## src/rtl/uart_result_tx_pkg.sv

```systemverilog
// Shared definitions for the UART result transmit sequencer.
package uart_result_tx_pkg;

    typedef enum logic [1:0] {
        StIdle = 2'd0,
        StSend = 2'd1,
        StWait = 2'd2
    } state_e;

    // Bytes per frame: header, result, checksum.
    localparam int unsigned FRAME_LEN = 3;
    localparam int unsigned IDX_W     = 2;
    localparam logic [IDX_W-1:0] LAST_IDX = IDX_W'(FRAME_LEN - 1);

    localparam logic [7:0] HEADER_DEF = 8'hA5;

endpackage

```

## src/rtl/uart_result_tx_if.sv

```systemverilog
// Handshake bundle between the ALU/receive side, the sequencer and the UART TX core.
interface uart_result_tx_if #(
    parameter int unsigned NB_BITS = 8
);
    logic               i_start;
    logic [NB_BITS-1:0] i_result;
    logic               i_tx_done;
    logic               o_tx_start;
    logic [NB_BITS-1:0] o_tx_data;
    logic               o_busy;
    logic               o_overrun;

    // Environment side: issues requests and TX-done pulses.
    modport master (
        output i_start, i_result, i_tx_done,
        input  o_tx_start, o_tx_data, o_busy, o_overrun
    );

    // Sequencer side.
    modport slave (
        input  i_start, i_result, i_tx_done,
        output o_tx_start, o_tx_data, o_busy, o_overrun
    );
endinterface

```

## src/rtl/uart_result_tx_result_slot.sv

```systemverilog
// One-deep holding register for a request that arrives while a frame is in flight.
module uart_result_tx_result_slot #(
    parameter int unsigned WIDTH = 8
) (
    input  logic             clk,
    input  logic             reset,
    input  logic             load_i,
    input  logic             take_i,
    input  logic [WIDTH-1:0] data_i,
    output logic [WIDTH-1:0] data_o,
    output logic             valid_o,
    output logic             full_o
);
    logic [WIDTH-1:0] data_q, data_d;
    logic             valid_q, valid_d;

    // Load wins over take so a simultaneous take+load leaves the slot refilled.
    always_comb begin
        data_d  = data_q;
        valid_d = valid_q;
        if (take_i) begin
            valid_d = 1'b0;
        end
        if (load_i) begin
            data_d  = data_i;
            valid_d = 1'b1;
        end
    end

    // Slot storage.
    always_ff @(posedge clk) begin
        if (reset) begin
            data_q  <= '0;
            valid_q <= 1'b0;
        end else begin
            data_q  <= data_d;
            valid_q <= valid_d;
        end
    end

    assign data_o  = data_q;
    assign valid_o = valid_q;
    assign full_o  = valid_q;
endmodule

```

## src/rtl/uart_result_tx.sv

```systemverilog
// Sends each ALU result as a HEADER/RESULT/CHECKSUM frame through the UART TX core.
module uart_result_tx
    import uart_result_tx_pkg::*;
#(
    parameter int unsigned        NB_BITS = 8,
    parameter logic [NB_BITS-1:0] HEADER  = NB_BITS'(HEADER_DEF)
) (
    input logic             clk,
    input logic             reset,
    uart_result_tx_if.slave bus
);
    state_e             state_q, state_d;
    logic [IDX_W-1:0]   idx_q, idx_d;
    logic [NB_BITS-1:0] act_q, act_d;
    logic [NB_BITS-1:0] tx_data_q, tx_data_d;
    logic               overrun_q, overrun_d;

    logic               slot_load, slot_take;
    logic [NB_BITS-1:0] slot_data;
    logic               slot_valid, slot_full;
    logic               final_done;

    function automatic logic [NB_BITS-1:0] frame_byte(input logic [NB_BITS-1:0] res,
                                                      input logic [IDX_W-1:0]   idx);
        case (idx)
            2'd0:    return HEADER;
            2'd1:    return res;
            default: return HEADER ^ res;
        endcase
    endfunction

    uart_result_tx_result_slot #(
        .WIDTH (NB_BITS)
    ) u_pend (
        .clk     (clk),
        .reset   (reset),
        .load_i  (slot_load),
        .take_i  (slot_take),
        .data_i  (bus.i_result),
        .data_o  (slot_data),
        .valid_o (slot_valid),
        .full_o  (slot_full)
    );

    // State, byte index, active result, held TX byte and overrun flag.
    always_ff @(posedge clk) begin
        if (reset) begin
            state_q   <= StIdle;
            idx_q     <= '0;
            act_q     <= '0;
            tx_data_q <= '0;
            overrun_q <= 1'b0;
        end else begin
            state_q   <= state_d;
            idx_q     <= idx_d;
            act_q     <= act_d;
            tx_data_q <= tx_data_d;
            overrun_q <= overrun_d;
        end
    end

    // Next-state: frame sequencing plus routing of requests into act or the pending slot.
    always_comb begin
        state_d    = state_q;
        idx_d      = idx_q;
        act_d      = act_q;
        slot_load  = 1'b0;
        slot_take  = 1'b0;
        overrun_d  = 1'b0;
        final_done = (state_q == StWait) && bus.i_tx_done && (idx_q == LAST_IDX);

        unique case (state_q)
            StIdle: begin
                if (bus.i_start) begin
                    act_d   = bus.i_result;
                    idx_d   = '0;
                    state_d = StSend;
                end
            end
            StSend: state_d = StWait;
            StWait: begin
                if (bus.i_tx_done) begin
                    if (idx_q != LAST_IDX) begin
                        idx_d   = idx_q + IDX_W'(1);
                        state_d = StSend;
                    end else if (slot_valid) begin
                        act_d     = slot_data;
                        slot_take = 1'b1;
                        idx_d     = '0;
                        state_d   = StSend;
                    end else if (bus.i_start) begin
                        // Nothing queued: the new request goes straight to act.
                        act_d   = bus.i_result;
                        idx_d   = '0;
                        state_d = StSend;
                    end else begin
                        state_d = StIdle;
                    end
                end
            end
            default: state_d = StIdle;
        endcase

        // Mid-frame request: queue it unless the slot stays occupied this cycle.
        if (bus.i_start && (state_q != StIdle) && !(final_done && !slot_valid)) begin
            if (!slot_full || slot_take) begin
                slot_load = 1'b1;
            end else begin
                overrun_d = 1'b1;
            end
        end
    end

    // Outputs; the TX byte is latched only on the edge that enters SEND.
    always_comb begin
        bus.o_tx_start = (state_q == StSend);
        bus.o_busy     = (state_q != StIdle) | slot_valid;
        bus.o_tx_data  = tx_data_q;
        bus.o_overrun  = overrun_q;
        tx_data_d      = tx_data_q;
        if (state_d == StSend) begin
            tx_data_d = frame_byte(act_d, idx_d);
        end
    end
endmodule

```

## src/flat_wrapper.sv

```systemverilog
// flat-port wrapper written by rule: the top's interface ports become plain ports
module uart_result_tx_flat import uart_result_tx_pkg::*;
#(
    parameter int unsigned        NB_BITS = 8,
    parameter logic [NB_BITS-1:0] HEADER  = NB_BITS'(HEADER_DEF)
)
  (clk, reset, bus_i_start, bus_i_result, bus_i_tx_done, bus_o_tx_start, bus_o_tx_data, bus_o_busy, bus_o_overrun);
  uart_result_tx_if #(.NB_BITS(NB_BITS)) bus_i ();
  input logic clk;
  input logic reset;
  input wire logic [$bits(bus_i.i_start)-1:0] bus_i_start;
  input wire logic [$bits(bus_i.i_result)-1:0] bus_i_result;
  input wire logic [$bits(bus_i.i_tx_done)-1:0] bus_i_tx_done;
  output wire logic [$bits(bus_i.o_tx_start)-1:0] bus_o_tx_start;
  output wire logic [$bits(bus_i.o_tx_data)-1:0] bus_o_tx_data;
  output wire logic [$bits(bus_i.o_busy)-1:0] bus_o_busy;
  output wire logic [$bits(bus_i.o_overrun)-1:0] bus_o_overrun;
  assign bus_i.i_start = bus_i_start;
  assign bus_i.i_result = bus_i_result;
  assign bus_i.i_tx_done = bus_i_tx_done;
  assign bus_o_tx_start = bus_i.o_tx_start;
  assign bus_o_tx_data = bus_i.o_tx_data;
  assign bus_o_busy = bus_i.o_busy;
  assign bus_o_overrun = bus_i.o_overrun;
  uart_result_tx #(.NB_BITS(NB_BITS), .HEADER(HEADER)) u_core (.clk(clk), .reset(reset), .bus(bus_i));
endmodule
```

## config.mk

```make
export PLATFORM = ihp-sg13g2
export DESIGN_NAME = uart_result_tx_flat
export DESIGN_NICKNAME = d
export VERILOG_FILES = /design/src/rtl/uart_result_tx_pkg.sv /design/src/rtl/uart_result_tx_if.sv /design/src/rtl/uart_result_tx_result_slot.sv /design/src/rtl/uart_result_tx.sv /design/src/flat_wrapper.sv
export SDC_FILE = /design/constraint.sdc
export NUM_CORES = 1
export LEC_CHECK = 0
export BUFFER_PORTS_ARGS = -buffer_cell sg13g2_buf_2
export CAP_MARGIN = 20
export CORE_ASPECT_RATIO = 2
export CORE_MARGIN = 18
export CORE_UTILIZATION = 25
export DETAILED_ROUTE_END_ITERATION = 7
export RECOVER_POWER = 50
export SLEW_MARGIN = 40
export SYNTH_ARGS = -nofsm -noshare
export SYNTH_HDL_FRONTEND = slang
export SYNTH_SLANG_ARGS = --single-unit
```

## constraint.sdc

```tcl
create_clock -name clk -period 1.9 [get_ports clk]
set_input_delay 0.19 -clock clk [delete_from_list [all_inputs] [get_ports clk]]
set_output_delay 0.19 -clock clk [all_outputs]
set_load 0.005 [all_outputs]
```

; Yosys cells after proc, flatten, opt, wreduce, memory -nomap -nowiden
; Index checks and enable logic that the tools add are counted.
[word_totals]
register_bits = 30
latch_bits = 0
ram_bits = 0
romBits = 0
input_bits = 12
memories = 0
[classes]
addsub = 1
n_mul = 0
div = 0
order_cmp = 0
n_eq_ne = 6
n_shift = 0
n_mux = 26
bitwise_logic = 3
reduce_logical = 13
[op_table]
columns = operator, count
row1 = $mux W8, 4
row2 = $pmux W8 S2, 2
row3 = $mux W2, 8
row4 = $mux W1, 10
row5 = $eq A2 B1 Y1 const B, 3
row6 = $pmux W2 S3, 1
row7 = $logic_and A1 B1 Y1, 5
row8 = $eq A2 B2 Y1 const B, 2
row9 = $logic_not A2 Y1, 2
row10 = $not A4 Y4, 1
row11 = $pmux W2 S2, 1
row12 = $reduce_bool A2 Y1, 2
row13 = $add A2 B1 Y2 const B, 1
row14 = $logic_not A1 Y1, 2
row15 = $ne A2 B2 Y1 const B, 1
row16 = $reduce_or A2 Y1, 1
row17 = $logic_or A1 B1 Y1, 1
row18 = $not A1 Y1, 1
row19 = $or A1 B1 Y1, 1

; Longest topological paths before layout
; Gate-level depths: netlist (run 1).
[depth]
ltp_word = 8
ltp_mapped = 7

; Modules after synthesis
; A second synthesis (run 1) with hierarchy kept.
[unflattened]
hier_cells = 192
area_unflattened_um2 = 2969.9
[by_module_without_submodules]
columns = mod, instances, cells_per_inst, area_each_um2, seq_area_each_um2
row1 = uart_result_tx, 1, 153, 2258.7, 1028.8
row2 = uart_result_tx_result_slot, 1, 39, 711.2, 440.9

; Least setup slack after synthesis (run 1)
; No wires, ideal clock.
[synth_timing]
kind = register -> register
from = register u_core.idx_q[0]
to = register u_core.tx_data_q[5], in the netlist u_core.bus.o_tx_data[5]
t_arrival_ns = 1.039
required_ns = 1.778
path_slack_ns = 0.739
stages_incl_launch_ff = 8
n_path_buf = 2
synth_period_minus_slack_ns = 1.161
path_cell_list = dfrbpq_1 nand3b_1 buf_4 a21o_2 buf_8 a221oi_1 and3_1 o21ai_1
[synth_between]
elab_chain_len = 7
word_cells_on_any_way = 18
cone_classes = 1 x add/sub / 3 x eq/ne / 12 x mux / 1 x bitwise / 1 x reduce/logical
[synth_lines]
columns = element, line_no
row1 = start: declaration, uart_result_tx.sv:13  ; logic [IDX_W-1:0] idx_q, idx_d;
row2 = start signal: assignment, uart_result_tx.sv:55  ; idx_q <= idx_d;
row3 = "parallel branches: the longest is 7 deep, another holds $add A2 B1 Y2", -
row4 = end signal: assignment, uart_result_tx.sv:57  ; tx_data_q <= tx_data_d;
row5 = end: declaration, uart_result_tx.sv:15  ; logic [NB_BITS-1:0] tx_data_q, tx_data_d;
; Parallel ways; which one is timed is not known.
; A chain may end at the register's enable or synchronous reset.

; Final worst setup path (run 1)
[layout_timing]
from = register u_core.idx_q[0]
to = register u_core.u_pend.data_q[2], in the netlist u_core.u_pend.data_o[2]
[layout_between]
elab_chain_len = 7
word_cells_on_any_way = 12
cone_classes = 2 x eq/ne / 5 x mux / 5 x reduce/logical
[layout_lines]
columns = element, line_no
row1 = $ne A2 B2 Y1, uart_result_tx.sv:83  ; if (idx_q != LAST_IDX) begin
row2 = $mux W1, uart_result_tx.sv:83
row3 = $mux W1, uart_result_tx.sv:82  ; if (bus.i_tx_done) begin
row4 = $mux W1, uart_result_tx.sv:72  ; unique case (state_q)
row5 = $logic_or A1 B1 Y1, uart_result_tx.sv:106  ; if (!slot_full || slot_take) begin
row6 = $mux W1, uart_result_tx.sv:106
row7 = $mux W1 *, uart_result_tx.sv:105  ; if (bus.i_start && (state_q != StIdle) && !(final_done && !slot_valid)) begin
row8 = end signal: assignment, uart_result_tx_result_slot.sv:36  ; data_q <= data_d;
row9 = end: declaration, uart_result_tx_result_slot.sv:14  ; logic [WIDTH-1:0] data_q, data_d;
; Every way passes the cells marked *; elsewhere a longest branch is shown, timed or not.

==> results of run 1 <==
-- placed cells by master, fill, tap and decap left out --
| master | count |
|---|---|
| buf_1 | 24 |
| a21o_1 | 6 |
| a21oi_1 | 21 |
| dfrbpq_1 | 30 |
| nand3_1 | 6 |
| buf_2 | 11 |
| buf_8 | 9 |
| or2_1 | 1 |
| nor3_1 | 8 |
| and2_1 | 1 |
| and4_2 | 1 |
| nand4_1 | 2 |
| and3_1 | 5 |
| inv_1 | 14 |
| nand2_1 | 4 |
| nand2b_1 | 1 |
| tiehi | 30 |
| nor2_1 | 19 |
| o21ai_1 | 19 |
| nor2b_1 | 6 |
| nand3b_1 | 11 |
| mux2_1 | 4 |
| a22oi_1 | 5 |
| a221oi_1 | 5 |
-- flip-flops by register name, indices dropped and copies added, names as in the netlist --
signal	cells
u_core.u_pend.data_o	8
u_core.bus.o_tx_data	8
u_core.state_q	2
u_core.u_pend.full_o	1
u_core.act_q	8
u_core.bus.o_overrun	1
u_core.idx_q	2
-- stage by stage --
step | hold slack (ns) | cells | utilization [%] | setup slack [ns] | power, mW
after CTS | 0.2096 | 243 | 30.61 | 0.3561 | 1.606
after global routing | 0.2139 | 243 | 30.38 | 0.1856 | 1.645
after global placement | 0.2778 | 232 | 28.68 | 0.3920 | 1.063
after detailed placement | 0.2808 | 232 | 28.68 | 0.3344 | 1.066
after floorplan | 0.2700 | 209 | - | 0.7387 | 1.019
final | 0.2165 | 243 | 30.38 | 0.3198 | 1.593
-- routing by layer --
metal	part of all wire (%)	track usage [%]	vias up
Metal5	0	0	-
Metal1	-	-	759
Metal2	54	13.45	677
Metal4	11	0.1962	0
Metal3	36	5.054	67
-- area by class of cell --
type                    instances  area (µm²)  share of cell area, %
clock inverters                 2       10.89                 0.3106
inverters                      12       65.32                  1.863
clock buffers                   9       212.3                  6.056
tie cells                      30       217.7                  6.211
repair buffers                 35       274.0                  7.816
flip-flops and latches         30        1470                  41.93
multi-input cells             125        1256                  35.82
-- kinds of logic (layout without fill, tap and decap cells) --
logic type             count (synthesis)  after routing
AO/OA/AOI/OAI                         56             56
AND/OR/NAND/NOR                       65             65
flip-flops                            30             30
buffers and inverters                 24             58
multiplexers                           4              4
other                                  1             30
-- worst paths after layout --
path / from / endpoint / slack (ns) / cells after the start
hold / removal: bus_i_result[4] / u_core.u_pend.data_o[4] / 0.22 / 3
hold reg to reg: u_core.bus.o_tx_data[5] / u_core.bus.o_tx_data[5] / 0.28 / 2
setup / recovery: u_core.idx_q[0] / u_core.u_pend.data_o[2] / 0.32 / 7
setup reg to reg: u_core.idx_q[0] / u_core.u_pend.data_o[2] / 0.32 / 7
-- critical path, cell delays in order, from the launching register on --
cell      delay (ns)
dfrbpq_1        0.22
nand3b_1        0.26
a21o_1          0.25
buf_1           0.14
a21oi_1         0.22
buf_1           0.20
nand3b_1        0.11
a21oi_1         0.06
-- power groups by stage --
stage	registers (mW)	logic [mW]	clock network, mW
4_1_cts	0.919	0.141	0.547
3_3_place_gp	0.925	0.138	0
6_report	0.918	0.136	0.539
5_1_grt	0.921	0.153	0.571
3_5_place_dp	0.925	0.140	0
2_1_floorplan	0.920	0.0992	0
==> qor.txt, run 1 <==
Status: finished, final reports clean
TritonCTS clock tree: done
Clk_skew: 0.001671 ns
Startpoint types: register
DRT Metal2 WL: 3.405 mm
F_max: 632.8 MHz
First-pass GRT wire length: 9.770 mm
Die area: 21330 µm²
Leak: 510.5 nW
# rows: 40
Yosys reg bits: 30
CTS Hold Bufs: 0
Root Driver: buf_8
Mux cell area share after synthesis: 2.469%
Metal4 wire len: 683 µm
Required time of the worst setup path: 1.95 ns
CTS Buf Count: 9
Switching share of power: 17.99%
Sequential fraction of the synthesis area: 50.00%
Clock Path Buffers: 2
Register share of total power: 57.7%
Sw power: 0.2867 mW
Largest family of logic cells by synthesized area: simple AND/OR/NAND/NOR gates
Primary FF master, synth: dfrbpq_1
Metal3 routed WL: 2.276 mm
Distinct cells, synth: 27
Postcts setup bufs: 0
# H-tree levels: 3
# diodes: 0
Share of the synthesized area in the top cell type: 50.00%
Xor/xnor share of the synthesized area: 0%
RSZ-0062 raised after global routing: no
Share of cells above drive strength 1: 8.642%
Final GP Congestion: 0.4671
Initial drt markers: 183
Most common cell in the netlist: dfrbpq_1
Final Slew Violations: 0
Min cycle time layout: 1.580 ns
Clk sink count: 30
Vias in the first global route: 1446
Syn Inst Count: 180
Core Area: 11540 µm²
Io pins: 23
Starting Density: 25.47%
Arr. time, crit path: 1.63 ns
Number of routed nets with antenna violations: 0
Clock network fraction of total power: 33.8%
PD cells: 454.5 nW/µm²
Via count: 1503
YS warnings: 1
Max-fanout violation count: 0
Residual DRC: 0
Clock Latency Late Sink: 0.17 ns
Synth area leader: dfrbpq_1
Finished Cell Area: 3505 µm²
Int Pwr: 1.306 mW
Die Width: 112.7 µm
Setup_tns: 0 ns
Peak VDD IR: 1814 µV
Post-Syn Area: 2939 µm²
Worst Setup Path Type: register to register
Post-CTS Resized: 0
Compound-gate portion of the synthesized area: 19.50%
Grt ovf: 0
Tot GR Track Use: 4.444%
Well Taps: 0
Mapped Avg Cell Area: 16.33 µm²
Max-Cap Viols: 0
Number of antenna violations at the first check in global routing: 0
Simple-Gate Fraction of Synth Area: 20.99%
Layout area overhead: 19.26%
Tightest Pin Transition: 0.3992 ns
Largest net degree at the start of global routing: 9
Final hold violation count: 0
Chip height: 189.3 µm
Placed cell area: 3309 µm²
Fillcell total: 802
Detailed Routing Iterations Pass 1: 4
Via density: 6.185
Combinational power share: 8.5%
Port Buf Inserts: 22
Worst slew margin: 84.08%
Worst min path class: input port to register
DP Wirelength: 5.184 mm
Critical Path Fanout Max: 8
DR WL/cell: 26.19 µm
Nets: 255
Count of endpoints failing setup in the final report: 0
Clock transition at path regs: 0.03 ns
Final period util: 83.17%
Final wirelength: 6.364 mm
Post-synth top cells: 30 x dfrbpq_1, 20 x a21oi_1, 19 x nor2_1, 19 x o21ai_1, 12 x inv_1
Top post-synthesis cells by area: dfrbpq_1 50%, a21oi_1 6.2%, o21ai_1 5.9%
Kind of end point of the critical path: register
Note: power is estimated with default switching activity, not from simulation.
==> run 2, diff against run 1 <==
==> constraint.sdc (replaced) <==
create_clock -name clk -period 1.5 [get_ports clk]
set_input_delay 0.15 -clock clk [delete_from_list [all_inputs] [get_ports clk]]
set_output_delay 0.15 -clock clk [all_outputs]
set_load 0.005 [all_outputs]
==> qor.txt, run 2 (synthesis gave the netlist of run 1 again) <==
Die Width: 112.7 µm (unchanged)
Final Slew Violations: 0 (unchanged)
Arr. time, crit path: 1.42 ns (-0.21 ns)
Residual DRC: 0 (unchanged)
Clock transition at path regs: 0.02 ns (about the same)
Critical Path Fanout Max: 7 (-1)
Clk sink count: 30 (unchanged)
Port Buf Inserts: 22 (unchanged)
Tot GR Track Use: 4.541% (+0.097 points)
CTS Buf Count: 9 (unchanged)
# H-tree levels: 3 (unchanged)
Critical Path, Cell by Cell: nand3b_1 > a21o_2 > buf_2 > a21oi_2 > buf_1 > o21ai_1 > a21oi_1
Final wirelength: 6.393 mm (+0.46%)
CTS Hold Bufs: 0 (unchanged)
Crit path max-delay cell type: dfrbpq_1
# diodes: 0 (unchanged)
Reg2reg start: u_core.idx_q[1]
Nets: 258 (+1.2%)
Via count: 1511 (+0.53%)
Root Driver: buf_8
Die area: 21330 µm² (unchanged)
Metal4 wire len: 518 µm (-24%)
Share of cells above drive strength 1: 10.57% (+1.9 points)
Postcts setup bufs: 0 (unchanged)
Leak: 504.1 nW (-1.3%)
Total Power: 2.013 mW (+26%)
HP Start: reset
PD cells: 568.4 nW/µm² (+25%)
Worst slew margin: 88.05% (+4.0 points)
Startpoint types: register
Metal3 routed WL: 2.233 mm (-1.9%)
Worst min path class: input port to register
Required time of the worst setup path: 1.54 ns (-0.41 ns)
Starting Density: 25.47% (unchanged)
Vias in the first global route: 1480 (+2.4%)
Worst reg2reg path depth: 7 (unchanged)
Max-Cap Viols: 0 (unchanged)
DRT Metal2 WL: 3.640 mm (+6.9%)
Setup_tns: 0 ns (unchanged)
First-pass GRT wire length: 9.936 mm (+1.7%)
RSZ-0062 raised after global routing: no
Largest stage delay, worst path: 0.23 ns (-0.03 ns)
Initial drt markers: 90 (-51%)
Worst Setup Path Type: register to register
DR WL/cell: 25.99 µm (-0.77%)
Min cycle time layout: 1.378 ns (-0.2021 ns)
Number of antenna violations at the first check in global routing: 0 (unchanged)
Max-fanout violation count: 0 (unchanged)
DP Wirelength: 5.235 mm (+0.99%)
Min-Delay Endpoint: u_core.idx_q[1]
Final period util: 91.87% (+8.7 points)
Final GP Congestion: 0.4936 (+5.7%)
Chip height: 189.3 µm (unchanged)
Well Taps: 0 (unchanged)
Via density: 6.142 (-0.69%)
# rows: 40 (unchanged)
Core Area: 11540 µm² (unchanged)
Clock Latency Late Sink: 0.17 ns (about the same)
Layout area overhead: 20.49%
Flop-to-flop setup slack: 0.12 ns (-0.20 ns)
F_max: 725.6 MHz (+15%)
Final hold violation count: 0 (unchanged)
Peak VDD IR: 1619 µV (-11%)
FF-to-FF End: u_core.u_pend.data_o[4]
Io pins: 23 (unchanged)
Tightest Pin Transition: 0.2996 ns (-0.09960 ns)
Number of routed nets with antenna violations: 0 (unchanged)
Status: finished, final reports clean
Kind of end point of the critical path: register
Clock Path Buffers: 2 (unchanged)
Worst hold path depth: 2 (-1)
Count of endpoints failing setup in the final report: 0 (unchanged)
Most frequent cells in the layout: 30 x dfrbpq_1, 30 x tiehi, 25 x buf_1
Clk_skew: 0.002053 ns (+0.0003823 ns)
Largest net degree at the start of global routing: 9 (unchanged)
TritonCTS clock tree: done
Detailed Routing Iterations Pass 1: 4 (unchanged)
Grt ovf: 0 (unchanged)
run 2: changes by cell type in the layout (fill, tap and decap cells not counted):
cell / before / now
a21o_1: 6 / 5
buf_2: 11 / 13
a21oi_2: 0 / 1
buf_1: 24 / 25
nor2_2: 0 / 1
a21oi_1: 21 / 20
a21o_2: 0 / 1
nor2_1: 19 / 18
run 2: cell type report:
type	instances	area, µm²
Timing Repair Buffer	38	299.4
Sequential cell	30	1470
Clock inverter	2	10.89
Multi-Input combinational cell	125	1266
Fill cell	825	7998
Inverter	12	65.32
Clock buffer	9	212.3
Tie cell	30	217.7
run 2: worst max-delay path: cells and delay by family, from the launching register on:
| family | cells | cell delay, ns |
|---|---|---|
| compound gates | 4 | 0.55 |
| buf+inv | 2 | 0.29 |
| flops | 1 | 0.23 |
| simple gates | 1 | 0.18 |
run 2: worst max path at each step:
stage	startpoint	end	slack (ns)	depth (start not counted)
6_report	u_core.idx_q[1]	u_core.u_pend.data_o[4]	0.12	7
4_1_cts	u_core.idx_q[1]	u_core.u_pend.data_o[6]	0.12	7
5_1_grt	u_core.idx_q[1]	u_core.u_pend.data_o[4]	0.02	7
3_3_place_gp	bus_i_tx_done	u_core.u_pend.data_o[1]	0.15	8
2_1_floorplan	u_core.idx_q[0]	u_core.bus.o_tx_data[5]	0.34	7
3_5_place_dp	bus_i_tx_done	u_core.u_pend.data_o[6]	0.13	8
run 2: stage by stage:
stage                     setup slack (ns)  instances  area, µm²  util, %  hold slack (ns)
after global routing               0.02022        246       3542    30.69           0.1686
after CTS                           0.1232        246       3556    30.82           0.1637
after global placement              0.1458        235       3333    28.88           0.2805
after floorplan                     0.3387        209       3150        -           0.2401
final                               0.1219        246       3542    30.69           0.1674
after detailed placement            0.1277        235       3333    28.88           0.2874
run 2: timing repair:
| item | 4_1_cts | 5_1_grt |
|---|---|---|
| setup endpoints to repair | 0 | 1 |
| gates resized for setup | 0 | 2 |
| hold endpoints to repair | 0 | 0 |
run 2: routing by layer:
metal | share of wire [%] | track usage [%]
Metal2 | 57 | 12.87
Metal4 | 8.1 | 0.9158
Metal5 | 0 | 0
Metal3 | 35 | 5.295
run 2: power breakdown:
| group | internal (mW) | switching [mW] |
|---|---|---|
| Combinational | 0.0714 | 0.105 |
| Clock | 0.442 | 0.231 |
| Sequential | 1.14 | 0.0200 |
| Total | 1.66 | 0.355 |
==> run 3, diff against run 2 <==
--- a/config.mk
+++ b/config.mk
@@ -10,8 +10,10 @@
 export CORE_ASPECT_RATIO = 2
 export CORE_MARGIN = 18
 export CORE_UTILIZATION = 25
+export CTS_BUF_LIST = sg13g2_buf_16
 export DETAILED_ROUTE_END_ITERATION = 7
 export RECOVER_POWER = 50
+export SKIP_CTS_REPAIR_TIMING = 1
 export SLEW_MARGIN = 40
 export SYNTH_ARGS = -nofsm -noshare
 export SYNTH_HDL_FRONTEND = slang
==> qor.txt, run 3 (synthesis gave the netlist of run 1 again) <==
Status: finished, final reports clean
# H-tree levels: 3 (unchanged)
Worst min path class: input port to register
Root Driver: buf_16
Count of endpoints failing setup in the final report: 0 (unchanged)
DP Wirelength: 5.235 mm (unchanged)
Share of cells above drive strength 1: 10.16% (-0.41 points)
Clock transition at path regs: 0.02 ns (about the same)
Critical Path Sink: u_core.u_pend.data_o[6]
Leak: 498.4 nW (-1.1%)
# diodes: 0 (unchanged)
Final period util: 91.08% (-0.79 points)
Well Taps: 0 (unchanged)
Critical Path Fanout Max: 7 (unchanged)
Final GP Congestion: 0.4936 (unchanged)
Worst Setup Path Type: register to register
Residual DRC: 0 (unchanged)
Final Slew Violations: 0 (unchanged)
Initial drt markers: 83 (-7.8%)
Largest net degree at the start of global routing: 9 (unchanged)
Clk sink count: 30 (unchanged)
Via count: 1512 (+0.066%)
RSZ-0062 raised after global routing: no
Io pins: 23 (unchanged)
Worst slew margin: 87.99% (about the same)
Number of routed nets with antenna violations: 0 (unchanged)
Min cycle time layout: 1.366 ns (-0.01185 ns)
Clock Path Buffers: 2 (unchanged)
HP Start: reset
Die area: 21330 µm² (unchanged)
Required time of the worst setup path: 1.53 ns (about the same)
Flop-to-flop setup slack: 0.13 ns (about the same)
PD cells: 669.5 nW/µm² (+18%)
Worst reg2reg path depth: 7 (unchanged)
FF-to-FF End: u_core.u_pend.data_o[6]
Die Width: 112.7 µm (unchanged)
Startpoint types: register
Clock Latency Late Sink: 0.16 ns (about the same)
Max-Cap Viols: 0 (unchanged)
Kind of end point of the critical path: register
F_max: 731.9 MHz (+0.87%)
Peak VDD IR: 2215 µV (+37%)
Reg2reg start: u_core.idx_q[1]
# rows: 40 (unchanged)
TritonCTS clock tree: done
Worst Setup SP: u_core.idx_q[1]
Port Buf Inserts: 22 (unchanged)
Max-fanout violation count: 0 (unchanged)
Via density: 6.146 (about the same)
Most frequent cells in the layout: 30 x dfrbpq_1, 30 x tiehi, 26 x buf_1
Vias in the first global route: 1506 (+1.8%)
First-pass GRT wire length: 9.849 mm (-0.88%)
Final wirelength: 6.318 mm (-1.2%)
Chip height: 189.3 µm (unchanged)
Starting Density: 25.47% (unchanged)
Tightest Pin Transition: 0.3012 ns (+0.001538 ns)
Nets: 258 (unchanged)
Layout Utilization: 32.37% (+1.7 points)
Clk_skew: 0.001619 ns (-0.0004339 ns)
DR WL/cell: 25.68 µm (-1.2%)
Core Area: 11540 µm² (unchanged)
Setup_tns: 0 ns (unchanged)
Layout area overhead: 27.10%
Tot GR Track Use: 4.434% (-0.11 points)
Grt ovf: 0 (unchanged)
CTS Buf Count: 9 (unchanged)
Detailed Routing Iterations Pass 1: 4 (unchanged)
Number of antenna violations at the first check in global routing: 0 (unchanged)
Arr. time, crit path: 1.39 ns (-0.03 ns)
Final hold violation count: 0 (unchanged)
run 3: per-layer routing:
| layer | vias to the layer above | wire [µm] | track usage [%] |
|---|---|---|---|
| Metal5 | - | 0 | 0 |
| Metal3 | 66 | 2189 | 5.054 |
| Metal4 | 0 | 761 | 1.461 |
| Metal1 | 766 | - | - |
| Metal2 | 680 | 3367 | 12.15 |
run 3: worst min path at each step:
stage,endpoint,slack (ns),cells past startpoint
after CTS,u_core.idx_q[1],0.17,2
after floorplan,u_core.state_q[0],0.24,1
after global routing,u_core.act_q[2],0.19,2
after detailed placement,u_core.bus.o_tx_data[7],0.29,2
after global placement,u_core.bus.o_tx_data[7],0.28,2
final,u_core.idx_q[1],0.18,2
run 3: where the power goes:
| part | internal, mW | switching (mW) |
|---|---|---|
| Sequential | 1.14 | 0.0197 |
| Combinational | 0.0708 | 0.104 |
| Clock | 0.872 | 0.289 |
| Total | 2.09 | 0.413 |
run 3: stage by stage:
stage	std cells	hold WS, ns	setup slack [ns]	area (µm²)	power [mW]
global route	246	0.1872	0.003074	3736	2.578
floorplan	209	0.2401	0.3387	3150	1.291
CTS	246	0.1732	0.1220	3752	2.524
detailed placement	235	0.2874	0.1277	3333	1.350
global placement	235	0.2805	0.1458	3333	1.347
finish	246	0.1751	0.1337	3736	2.501
run 3: worst max-delay path, stage by stage, from the launching register on:
cell and delay, ns:
dfrbpq_1 0.23, nand3b_1 0.17, a21o_2 0.21, buf_2 0.13, a21oi_2 0.17, buf_1 0.17, o21ai_1 0.08, a21oi_1 0.08
run 3: layout make-up:
class | instances | area, µm²
clock buffer | 9 | 408.2
inverter | 12 | 65.32
clock inverter | 2 | 10.89
multi-input combinational | 125 | 1266
timing repair buffer | 38 | 297.6
sequential | 30 | 1470
fill | 808 | 7804
tie | 30 | 217.7
